==> src/rtl/irig_b_encoder.sv <==
// -----------------------------------------------------------------------------
// irig_b_encoder
// IRIG-B000 (DC level-shift) time-code generator. BCD time-of-year fields are
// serialised into a 100-bit, 100*CLK_PER_BIT-cycle frame of pulse-width-coded
// bits: marker = HI_P high cycles, logic 1 = HI_ONE, logic 0 = HI_ZERO.
//
// Ports
//   sys_clk      in   system clock
//   sys_rst_n    in   asynchronous active-low reset
//   enable       in   frames are transmitted back-to-back while high
//   load         in   one-cycle strobe, captures the time inputs into the shadow
//   second       in   7-bit BCD  {tens[2:0], units[3:0]}
//   minute       in   7-bit BCD  {tens[2:0], units[3:0]}
//   hour         in   6-bit BCD  {tens[1:0], units[3:0]}
//   day          in  10-bit BCD  {hundreds[1:0], tens[3:0], units[3:0]}
//   year         in   8-bit BCD  {tens[3:0], units[3:0]}
//   IRIG_B       out  registered time-code line
//   frame_start  out  one-cycle pulse on the rising edge of bit 0 (Pr)
//   busy         out  high while a frame is on the line
//   bit_idx      out  index (0..99) of the current bit cell
// -----------------------------------------------------------------------------
module irig_b_encoder #(
  parameter int CLK_PER_BIT = 1250000,
  parameter int HI_P        = 1000000,
  parameter int HI_ONE      = 625000,
  parameter int HI_ZERO     = 250000
) (
  input  logic       sys_clk,
  input  logic       sys_rst_n,
  input  logic       enable,
  input  logic       load,
  input  logic [6:0] second,
  input  logic [6:0] minute,
  input  logic [5:0] hour,
  input  logic [9:0] day,
  input  logic [7:0] year,
  output logic       IRIG_B,
  output logic       frame_start,
  output logic       busy,
  output logic [6:0] bit_idx
);

  localparam logic [0:0] S_IDLE = 1'b0;
  localparam logic [0:0] S_SEND = 1'b1;

  localparam logic [20:0] C_LAST    = 21'(CLK_PER_BIT - 1);
  localparam logic [20:0] C_HI_P    = 21'(HI_P);
  localparam logic [20:0] C_HI_ONE  = 21'(HI_ONE);
  localparam logic [20:0] C_HI_ZERO = 21'(HI_ZERO);

  // Time fields packed as {year, day, hour, minute, second}
  localparam int FW = 38;

  logic [0:0]    r_state;
  logic [20:0]   r_cyc_cnt;
  logic [6:0]    r_bit_idx;
  logic [FW-1:0] r_shadow;
  logic [FW-1:0] r_frame;

  logic [FW-1:0] w_in;
  logic          w_cell_end;
  logic          w_frame_end;
  logic          w_snap;
  logic [FW-1:0] w_snap_val;
  logic [99:0]   w_marker;
  logic [99:0]   w_data;
  logic [20:0]   w_hi;

  assign w_in        = {year, day, hour, minute, second};
  assign w_cell_end  = (r_cyc_cnt == C_LAST);
  assign w_frame_end = w_cell_end && (r_bit_idx == 7'd99);

  // A snapshot happens when a frame is about to begin: leaving IDLE, or at the
  // end of bit 99 with enable still high. A coincident load goes straight in.
  assign w_snap     = enable && ((r_state == S_IDLE) || w_frame_end);
  assign w_snap_val = load ? w_in : r_shadow;

  // Position markers: Pr at bit 0, P1..P0 at every bit ending in 9.
  for (genvar gi = 0; gi < 100; gi++) begin : g_marker
    assign w_marker[gi] = (gi == 0) || ((gi % 10) == 9);
  end

  // Place the BCD digits of the frame register at their bit positions.
  always_comb begin
    w_data        = '0;
    w_data[4:1]   = r_frame[3:0];    // seconds units
    w_data[8:6]   = r_frame[6:4];    // seconds tens
    w_data[13:10] = r_frame[10:7];   // minutes units
    w_data[17:15] = r_frame[13:11];  // minutes tens
    w_data[23:20] = r_frame[17:14];  // hours units
    w_data[26:25] = r_frame[19:18];  // hours tens
    w_data[33:30] = r_frame[23:20];  // day units
    w_data[38:35] = r_frame[27:24];  // day tens
    w_data[41:40] = r_frame[29:28];  // day hundreds
    w_data[53:50] = r_frame[33:30];  // year units
    w_data[58:55] = r_frame[37:34];  // year tens
  end

  assign w_hi = w_marker[r_bit_idx] ? C_HI_P :
                w_data[r_bit_idx]   ? C_HI_ONE : C_HI_ZERO;

  always_ff @(posedge sys_clk or negedge sys_rst_n) begin
    if (!sys_rst_n) begin
      r_state     <= S_IDLE;
      r_cyc_cnt   <= '0;
      r_bit_idx   <= '0;
      r_shadow    <= '0;
      r_frame     <= '0;
      IRIG_B      <= 1'b0;
      frame_start <= 1'b0;
      busy        <= 1'b0;
    end else begin
      if (load) begin
        r_shadow <= w_in;
      end
      if (w_snap) begin
        r_frame <= w_snap_val;
      end

      // Outputs are decoded from the counters, so the line trails them by one cycle.
      IRIG_B      <= (r_state == S_SEND) && (r_cyc_cnt < w_hi);
      frame_start <= (r_state == S_SEND) && (r_cyc_cnt == '0) && (r_bit_idx == '0);
      busy        <= (r_state == S_SEND);

      case (r_state)
        S_IDLE: begin
          r_cyc_cnt <= '0;
          r_bit_idx <= '0;
          if (enable) begin
            r_state <= S_SEND;
          end
        end
        default: begin
          if (w_cell_end) begin
            r_cyc_cnt <= '0;
            if (r_bit_idx == 7'd99) begin
              r_bit_idx <= '0;
              // enable is only looked at on frame boundaries
              if (!enable) begin
                r_state <= S_IDLE;
              end
            end else begin
              r_bit_idx <= r_bit_idx + 7'd1;
            end
          end else begin
            r_cyc_cnt <= r_cyc_cnt + 21'd1;
          end
        end
      endcase
    end
  end

  assign bit_idx = r_bit_idx;

endmodule

==> config.mk <==
export PLATFORM = ihp-sg13g2
export DESIGN_NAME = irig_b_encoder
export DESIGN_NICKNAME = d
export VERILOG_FILES = /design/src/rtl/irig_b_encoder.sv
export SDC_FILE = /design/constraint.sdc
export NUM_CORES = 1
export LEC_CHECK = 0
export BUFFER_PORTS_ARGS = -buffer_cell sg13g2_buf_2
export CORE_MARGIN = 20
export CORE_UTILIZATION = 46
export DETAILED_ROUTE_END_ITERATION = 10
export GPL_TIMING_DRIVEN = 0
export PLACE_DENSITY = 0.76
export SETUP_SLACK_MARGIN = 0.05
export SYNTH_ARGS = -nofsm -noshare
export SYNTH_HDL_FRONTEND = slang
export SYNTH_SLANG_ARGS = --single-unit
==> constraint.sdc <==
create_clock -name sys_clk -period 2.4 [get_ports sys_clk]
set_clock_uncertainty 0.1 [all_clocks]
set_input_delay 0.36 -clock sys_clk [delete_from_list [all_inputs] [get_ports sys_clk]]
set_output_delay 0.36 -clock sys_clk [all_outputs]
set_load 0.02 [all_outputs]
==> results of run 1 <==
stage by stage:
stage	instances	setup TNS, ns	hold slack (ns)
6_report	561	0	0.122
4_1_cts	558	0	0.117
5_1_grt	561	0	0.0854
3_3_place_gp	498	0	0.108
2_1_floorplan	448	0	0.101
3_5_place_dp	536	-0.00565	0.113
worst max-delay path, cell delays in order, from the launching register on:
cell	delay, ns
dfrbpq_1	0.19
buf_2	0.11
buf_2	0.15
nor2b_1	0.20
a22oi_1	0.14
nor3_1	0.13
a21oi_1	0.06
a221oi_1	0.17
buf_2	0.13
buf_2	0.09
buf_1	0.15
or3_1	0.13
nand4_1	0.13
nor4_1	0.18
what timing repair did:
action | CTS | global route
setup endpoints to repair | 16 | 17
pin swaps | 0 | 2
setup buffers | 1 | 2
hold buffers | 0 | 0
resized for setup | 0 | 5
layout make-up:
type / instances / area [um2]
clock inverter: 4 / 21.8
clock buffer: 17 / 749
sequential: 108 / 5290
multi-input combinational: 291 / 3720
buffer: 38 / 503
timing repair buffer: 92 / 769
inverter: 11 / 59.9
fill: 1012 / 9030
sequential cells by signal (all words and copies together) (netlist names):
signal / cells
IRIG_B: 1
bit_idx: 7
busy: 1
frame_start: 1
r_cyc_cnt: 21
r_frame: 38
r_shadow: 38
r_state: 1
metal layers:
metal	GRT usage	vias up	part of all wire
Metal4	0.00347	0	0.048
Metal2	0.168	1610	0.53
Metal3	0.101	110	0.43
Metal5	0	-	0
Metal1	-	1872	-
power by group:
part	total, mW	internal, mW	switching [mW]
logic	0.120	0.0605	0.0594
clock network	1.50	1.00	0.492
registers	2.49	2.48	0.00993
total	4.10	3.54	0.561
cells by family (layout without fill, tap and decap cells):
| family | after synthesis | after routing |
|---|---|---|
| simple gates | 135 | 135 |
| flops | 108 | 108 |
| mux | 90 | 90 |
| buf+inv | 49 | 162 |
| compound gates | 37 | 37 |
| xor+xnor | 29 | 29 |
final timing paths:
path / startpoint / endpoint / slack, ns / cells past startpoint
worst max register to register: bit_idx[0]$_DFFE_PN0P_ / IRIG_B$_DFF_PN0_ / 0.18 / 13
worst max-delay path: bit_idx[0]$_DFFE_PN0P_ / IRIG_B$_DFF_PN0_ / 0.18 / 13
worst min-delay path: r_state$_DFF_PN0_ / busy$_DFF_PN0_ / 0.12 / 0
min in group asynchronous: sys_rst_n / r_cyc_cnt[9]$_DFF_PN0_ / 0.48 / 3
max in group asynchronous: sys_rst_n / r_frame[18]$_DFFE_PN0P_ / 1.15 / 5
worst min register to register: r_state$_DFF_PN0_ / busy$_DFF_PN0_ / 0.12 / 0
cell usage in the layout, fill, tap and decap left out, drive strengths merged:
cell	netlist	layout
nand2	21	21
or3	2	2
a21o	2	2
a22oi	11	11
and4	5	5
mux4	1	1
inv	11	15
nand4	6	6
xnor2	19	19
nand3b	4	4
xor2	10	10
a21oi	13	13
mux2	89	89
and2	23	23
nand3	14	14
o21ai	5	5
nor4	9	9
nand2b	6	6
buf	38	147
nor2	25	25
and3	2	2
dfrbpq	108	108
or4	1	1
nor2b	11	11
or2	2	2
nor3	4	4
a221oi	6	6
==> qor.yml, run 1 <==
fin_ws_ns: 0.179
avgSynthCellArea_um2: 21.4
synth-seq-area-share: 0.553
synth-compound-area-share: 0.0413
io_pins: 52
final_period_minus_worst_setup_slack_ns: 2.22
maxSlewHeadroom: 0.895
grt_max_degree: 17
area_delta_synth_final_pct: 16.1
drt_pass1_iterations: 4
wl_metal2_mm: 8.54
ir_drop_mv: 12.4
cts.htree.levels: 4
design_area_um2: 11100
wl_metal3_mm: 6.91
crit_required_ns: 2.44
clk_pin_slew_worst_paths_ns: 0.03
hpwl_mm: 12.5
yosys_register_bits: 108
power_mw: 4.10
portBuffers: 50
first_iter_violations: 195
drc: 0
maxCapViolCount: 0
max_freq_mhz: 450
grt_pass1_vias: 3817
die_h_um: 184
drive_above_1_share: 0.185
synth_top_area_frac: 0.553
violations: "max-fanout violations"
fanout_violations: 1
post_dp_cell_area_um2: 10300
cts_inserted_buffers: 17
worstMarginPinSlew_ns: 0.264
p_leak_nw: 653
grtUsageTotal: 0.0660
synth_cells: 448
cts_tree: "done"
antenna_found_initial: 0
clockBufferDepth: 2
period_share: 0.926
dp_slack_ns: -0.00565
synth_comb_area_leader: "multiplexers"
yosysTopAreaCell: "dfrbpq_1"
end_kind: "flop"
dieArea_um2: 33900
synthTopCellsByArea: "dfrbpq_1 55%, mux2_1 17%, xnor2_1 2.9%, buf_8 2.5%, and2_1 2.1%"
initial_core_util: 0.475
yosys.area_share.simple: 0.130
nets: 601
path_max_fanout: 8
totalWireLength_mm: 16.2
synthDistinctLibCells: 34
ys_top_cells_by_count: "108 x dfrbpq_1, 89 x mux2_1, 23 x nor2_1"
cp-start-kind: "flop"
grt_pass1_wl_mm: 25.2
hold_viol: 0
synthXorXnorAreaFrac: 0.0440
powerDensity_nw_per_um2: 369
clock-root-buffer: "buf_8"
synth.most_common_cell: "dfrbpq_1"
final_util: 0.552
synth_fp_nets: 490
clock_sinks: 108
die_w_um: 184
gr-total-overflow: 0
gp_congestion: 0.510
viasPerCell: 6.40
ys.flop_type: "dfrbpq_1"
path_class: "reg2reg"
maxSlewViolCount: 0
insertion_delay_ns: 0.30
nWellTaps: 0
antenna_left: 0
rsz0062_at_grt: "no"
core-area_um2: 20100
setup_violations: 0
antenna_cells: 0
muxShareOfSynthArea: 0.173
min_path_type: "reg2reg"
vias: 3592
synth_area_um2: 9570
status: "complete, but fails checks"
ys_warn_count: 1
rows: 37
route.detailed.wl_per_inst_um: 28.9
cp_data_arrival_time_ns: 2.27
metal4_length_um: 778
No activity file was read; power rests on OpenSTA's default activity.
==> run 2: changes to the inputs <==
--- a/config.mk
+++ b/config.mk
@@ -10,7 +10,7 @@
 export CORE_UTILIZATION = 46
 export DETAILED_ROUTE_END_ITERATION = 10
 export GPL_TIMING_DRIVEN = 0
-export PLACE_DENSITY = 0.76
+export PLACE_DENSITY = 0.7
 export SETUP_SLACK_MARGIN = 0.05
 export SYNTH_ARGS = -nofsm -noshare
 export SYNTH_HDL_FRONTEND = slang
==> constraint.sdc (replaced) <==
create_clock -name sys_clk -period 2.4 [get_ports sys_clk]
set_clock_uncertainty 0.1 [all_clocks]
set_input_delay 0.12 -clock sys_clk [delete_from_list [all_inputs] [get_ports sys_clk]]
set_output_delay 0.12 -clock sys_clk [all_outputs]
set_load 0.02 [all_outputs]
==> run 2 against run 1 <==
Compared with the run above:
- the flow still finishes with violations (max-fanout violations)
- hold slack lost 0.082 ns
- first-iteration DRC count fell by 5.1%
- final cell count up 7.3%
- register-to-register slack about the same
- routed wire length increased by 3.0%
- flip-flop and latch count did not move
- die area did not move
- setup slack better by 0.0014 ns
- sequential power about the same
- critical endpoint unchanged
- largest power group unchanged
- highest routed layer unchanged
==> qor.yml, run 2 (synthesized netlist as in run 1, its figures left out) <==
design_area_um2: 11800
initial_core_util: 0.475
vias: 3773
dp_slack_ns: 0.0707
place_inst: 538
insertion_delay_ns: 0.30
maxSlewHeadroom: 0.893
clock_sinks: 108
viasPerCell: 6.27
area_delta_synth_final_pct: 23.1
drc: 0
drt_pass1_iterations: 4
power_mw: 4.15
grt_pass1_wl_mm: 26.4
die_h_um: 184
totalWireLength_mm: 16.7
max_freq_mhz: 450
maxCapViolCount: 0
gp_congestion: 0.509
period_share: 0.925
layout_common_cells: "108 x dfrbpq_1, 89 x mux2_1, 61 x buf_2"
first_iter_violations: 185
clock-root-buffer: "buf_8"
portBuffers: 50
grtUsagemetal4: 0
antenna_found_initial: 0
violations: "max-fanout violations"
status: "complete, but fails checks"
antenna_cells: 0
grt_use_metal3: 0.101
final_util: 0.585
path_class: "reg2reg"
top_regs: "r_frame: 38 flops, r_shadow: 38 flops, r_cyc_cnt: 21 flops"
nWellTaps: 0
busiest_layer: "Metal2"
grt_max_degree: 17
io_pins: 52
clk_pin_slew_worst_paths_ns: 0.03
end_kind: "flop"
fanout_violations: 1
route.detailed.wl_per_inst_um: 27.8
cp-start-kind: "flop"
cp_data_arrival_time_ns: 2.29
hpwl_mm: 12.8
maxSlewViolCount: 0
worstMarginPinSlew_ns: 0.269
ir_drop_mv: 7.99
fin_ws_ns: 0.180
core-area_um2: 20100
powerDensity_nw_per_um2: 352
metal2_usage: 0.181
p_leak_nw: 622
rsz0062_at_grt: "no"
path_max_fanout: 8
layout_commonest_cell: "dfrbpq_1"
die_w_um: 184
cts_inserted_buffers: 17
hold_viol: 0
tns_ns: 0
nets: 642
min_path_type: "in2reg"
instances_no_fill: 602
crit_required_ns: 2.47
holdWs_ns: 0.0399
rows: 37
grtUsageTotal: 0.0680
final_period_minus_worst_setup_slack_ns: 2.22
gr-total-overflow: 0
cts_tree: "done"
dieArea_um2: 33900
grt_pass1_vias: 4004
antenna_left: 0
drive_above_1_share: 0.169
fillers: 990
post_dp_cell_area_um2: 10300
setup_violations: 0
clockBufferDepth: 2
cts.htree.levels: 4
[run 2: cell types whose count changed in the layout (fill, tap and decap cells not counted), sizes merged]
cell,previous run,this run
dlygate4sd3,0,41
[run 2: layer usage]
| metal | part of all wire | vias to the layer above | wire (um) |
|---|---|---|---|
| Metal5 | 0 | - | 0 |
| Metal3 | 0.41 | 84 | 6800 |
| Metal4 | 0.027 | 0 | 447 |
| Metal2 | 0.57 | 1738 | 9460 |
| Metal1 | - | 1951 | - |
[run 2: final timing paths]
path | slack (ns) | depth (start not counted) | start | endpoint
min in group asynchronous | 0.19 | 3 | sys_rst_n | r_frame[37]$_DFFE_PN0P_
max in group asynchronous | 1.42 | 5 | sys_rst_n | bit_idx[5]$_DFFE_PN0P_
hold reg to reg | 0.13 | 0 | r_state$_DFF_PN0_ | busy$_DFF_PN0_
setup / recovery | 0.18 | 13 | bit_idx[0]$_DFFE_PN0P_ | IRIG_B$_DFF_PN0_
setup reg to reg | 0.18 | 13 | bit_idx[0]$_DFFE_PN0P_ | IRIG_B$_DFF_PN0_
hold / removal | 0.04 | 2 | load | r_shadow[0]$_DFF_PN0_
[run 2: repair_timing]
action,CTS,global route
hold buffers,41,0
gates resized for setup,0,4
endpoints found under the hold margin,39,0
setup buffers,1,1
setup endpoints to repair,2,17
[run 2: worst max-delay path, cell delays in order, from the launching register on]
cell and delay (ns):
dfrbpq_1 0.21, buf_1 0.16, buf_1 0.23, nor2b_1 0.15, a221oi_1 0.08, a21oi_1 0.09
a22oi_1 0.07, a221oi_1 0.25, buf_2 0.15, buf_1 0.15, nor2b_1 0.15, a22oi_1 0.08
nor4_1 0.15, nor4_1 0.09
[run 2: cell type report]
class                           instances  area [um2]  area share
Sequential cell                       108        5290       0.449
Clock inverter                          4        21.8     0.00185
Timing Repair Buffer                  133        1440       0.122
Multi-Input combinational cell        291        3720       0.316
Buffer                                 38         503      0.0427
Clock buffer                           17         749      0.0636
Inverter                               11        59.9     0.00508
[run 2: power by group]
group / internal, mW / switching (mW)
Sequential: 2.48 / 0.0113
Combinational: 0.0981 / 0.0658
Clock: 1.00 / 0.497
==> run 3: changes to the inputs <==
--- a/config.mk
+++ b/config.mk
@@ -6,6 +6,7 @@
 export NUM_CORES = 1
 export LEC_CHECK = 0
 export BUFFER_PORTS_ARGS = -buffer_cell sg13g2_buf_2
+export CORE_ASPECT_RATIO = 1.4
 export CORE_MARGIN = 20
 export CORE_UTILIZATION = 46
 export DETAILED_ROUTE_END_ITERATION = 10
@@ -15,3 +16,4 @@
 export SYNTH_ARGS = -nofsm -noshare
 export SYNTH_HDL_FRONTEND = slang
 export SYNTH_SLANG_ARGS = --single-unit
+export TNS_END_PERCENT = 30
==> run 3 against run 2 <==
Compared with the run above:
- the run still ends with max-fanout violations unresolved
- register-to-register slack barely moved
- critical path depth is 1 higher
- final cell count is 0.17% higher
- clock power barely moved
- largest power group unchanged
- highest routed layer unchanged
==> qor.yml, run 3 (synthesized netlist as in run 1, its figures left out) <==
die_h_um: 211
cp_data_arrival_time_ns: 2.27
cp-endpoint: "IRIG_B$_DFF_PN0_"
r2r_slack_ns: 0.17
tns_ns: 0
drive_above_1_share: 0.177
final_period_minus_worst_setup_slack_ns: 2.23
reg2reg_from: "bit_idx[2]$_DFFE_PN0P_"
first_iter_violations: 213
ir_drop_mv: 5.36
vias: 3781
gr-total-overflow: 0
die_w_um: 162
rsz0062_at_grt: "yes"
path_class: "reg2reg"
reg2reg_depth: 14
cts_tree: "done"
maxSlewViolCount: 0
core-area_um2: 20200
min_path_type: "in2reg"
io_pins: 52
route.detailed.wl_per_inst_um: 28.1
layout_commonest_cell: "dfrbpq_1"
antenna_left: 0
clock-root-buffer: "buf_8"
portBuffers: 50
max_freq_mhz: 449
rows: 44
cp-start-kind: "flop"
holdWs_ns: 0.0857
worst-path-buf-inv: 7
worstPathCellList: "buf_1 -> buf_2 -> buf_2 -> buf_1 -> a221oi_1 -> a21oi_1 -> a21oi_1 -> a221oi_1 -> buf_2 -> buf_2 -> buf_1 -> or3_1 -> nand4_1 -> nor4_1"
cp_slowest_stage_delay_ns: 0.24
hpwl_mm: 12.6
top_regs: "r_frame: 38 flops, r_shadow: 38 flops, r_cyc_cnt: 21 flops"
crit_required_ns: 2.44
crit_path_start: "bit_idx[2]$_DFFE_PN0P_"
status: "complete, but fails checks"
clk_pin_slew_worst_paths_ns: 0.03
clock_sinks: 108
power_mw: 4.15
multi_input_area_um2: 3730
cp_top_family: "buffers and inverters"
gp_congestion: 0.511
dp_slack_ns: 0.0811
area_delta_synth_final_pct: 23.5
grt_pass1_wl_mm: 26.8
r2r_end: "IRIG_B$_DFF_PN0_"
violations: "max-fanout violations"
grtUsageTotal: 0.0690
drc: 0
p_leak_nw: 625
nWellTaps: 0
fanout_violations: 1
setup_violations: 0
maxCapViolCount: 0
path_max_fanout: 8
totalWireLength_mm: 17.0
worst_path_most_repeated_cell: "buf_2"
period_share: 0.928
drt_pass1_iterations: 4
insertion_delay_ns: 0.29
layout_common_cells: "108 x dfrbpq_1, 89 x mux2_1, 64 x buf_2"
cp_num_cells: 14
grt_max_degree: 17
cts.htree.levels: 4
maxSlewHeadroom: 0.904
antenna_found_initial: 0
clockBufferDepth: 2
post_dp_cell_area_um2: 10300
fin_ws_ns: 0.173
critical-path-slowest-cell: "dfrbpq_1"
hold_viol: 0
nets: 643
initial_core_util: 0.474
antenna_cells: 0
design_area_um2: 11800
cts_inserted_buffers: 17
worstMarginPinSlew_ns: 0.241
powerDensity_nw_per_um2: 351
fillers: 987
dieArea_um2: 34100
viasPerCell: 6.27
end_kind: "flop"
seq_area_um2: 5290
grt_pass1_vias: 4005
-- run 3: worst min path at each step --
| stage | start | to | slack (ns) | depth (start not counted) |
|---|---|---|---|---|
| 2_1_floorplan | r_state$_DFF_PN0_ | busy$_DFF_PN0_ | 0.10 | 0 |
| 3_3_place_gp | r_state$_DFF_PN0_ | busy$_DFF_PN0_ | 0.12 | 0 |
| 3_5_place_dp | r_state$_DFF_PN0_ | busy$_DFF_PN0_ | 0.12 | 0 |
| 4_1_cts | load | r_frame[12]$_DFFE_PN0P_ | 0.07 | 3 |
| 5_1_grt | load | r_frame[3]$_DFFE_PN0P_ | 0.08 | 3 |
| 6_report | load | r_frame[3]$_DFFE_PN0P_ | 0.09 | 3 |
-- run 3: metrics by stage --
stage / cells / util
2_1_floorplan: 448 / -
3_3_place_gp: 498 / 0.496
3_5_place_dp: 538 / 0.511
4_1_cts: 602 / 0.584
5_1_grt: 603 / 0.585
6_report: 603 / 0.585
-- run 3: timing repair --
| action | CTS | global route |
|---|---|---|
| endpoints found under the setup margin | 0 | 9 |
| setup buffers | 0 | 1 |
| hold buffers | 43 | 0 |
| endpoints found under the hold margin | 39 | 0 |
| resized for setup | 0 | 8 |
-- run 3: layout make-up --
cell class,count,share of cell area
plain buffers,38,0.0425
clock buffers,17,0.0634
clock inverters,4,0.00184
inverters,11,0.00507
multi-input cells,291,0.315
flip-flops and latches,108,0.448
repair buffers,134,0.124
-- run 3: worst min-delay path: cells and delay by family --
kind                   cells  cell delay, ns
buffers and inverters      1            0.08
muxes                      2            0.21
-- run 3: metal layers --
metal   vias up  global-route usage  wire, um
Metal2     1746               0.186      9740
Metal1     1946                   -         -
Metal4        0             0.00290       484
Metal5        -                   0         0
Metal3       89              0.0974      6750
-- run 3: report_power, final --
group / switching [mW] / internal [mW]
registers: 0.0106 / 2.48
clock network: 0.496 / 1.00
logic: 0.0663 / 0.101
total: 0.573 / 3.58
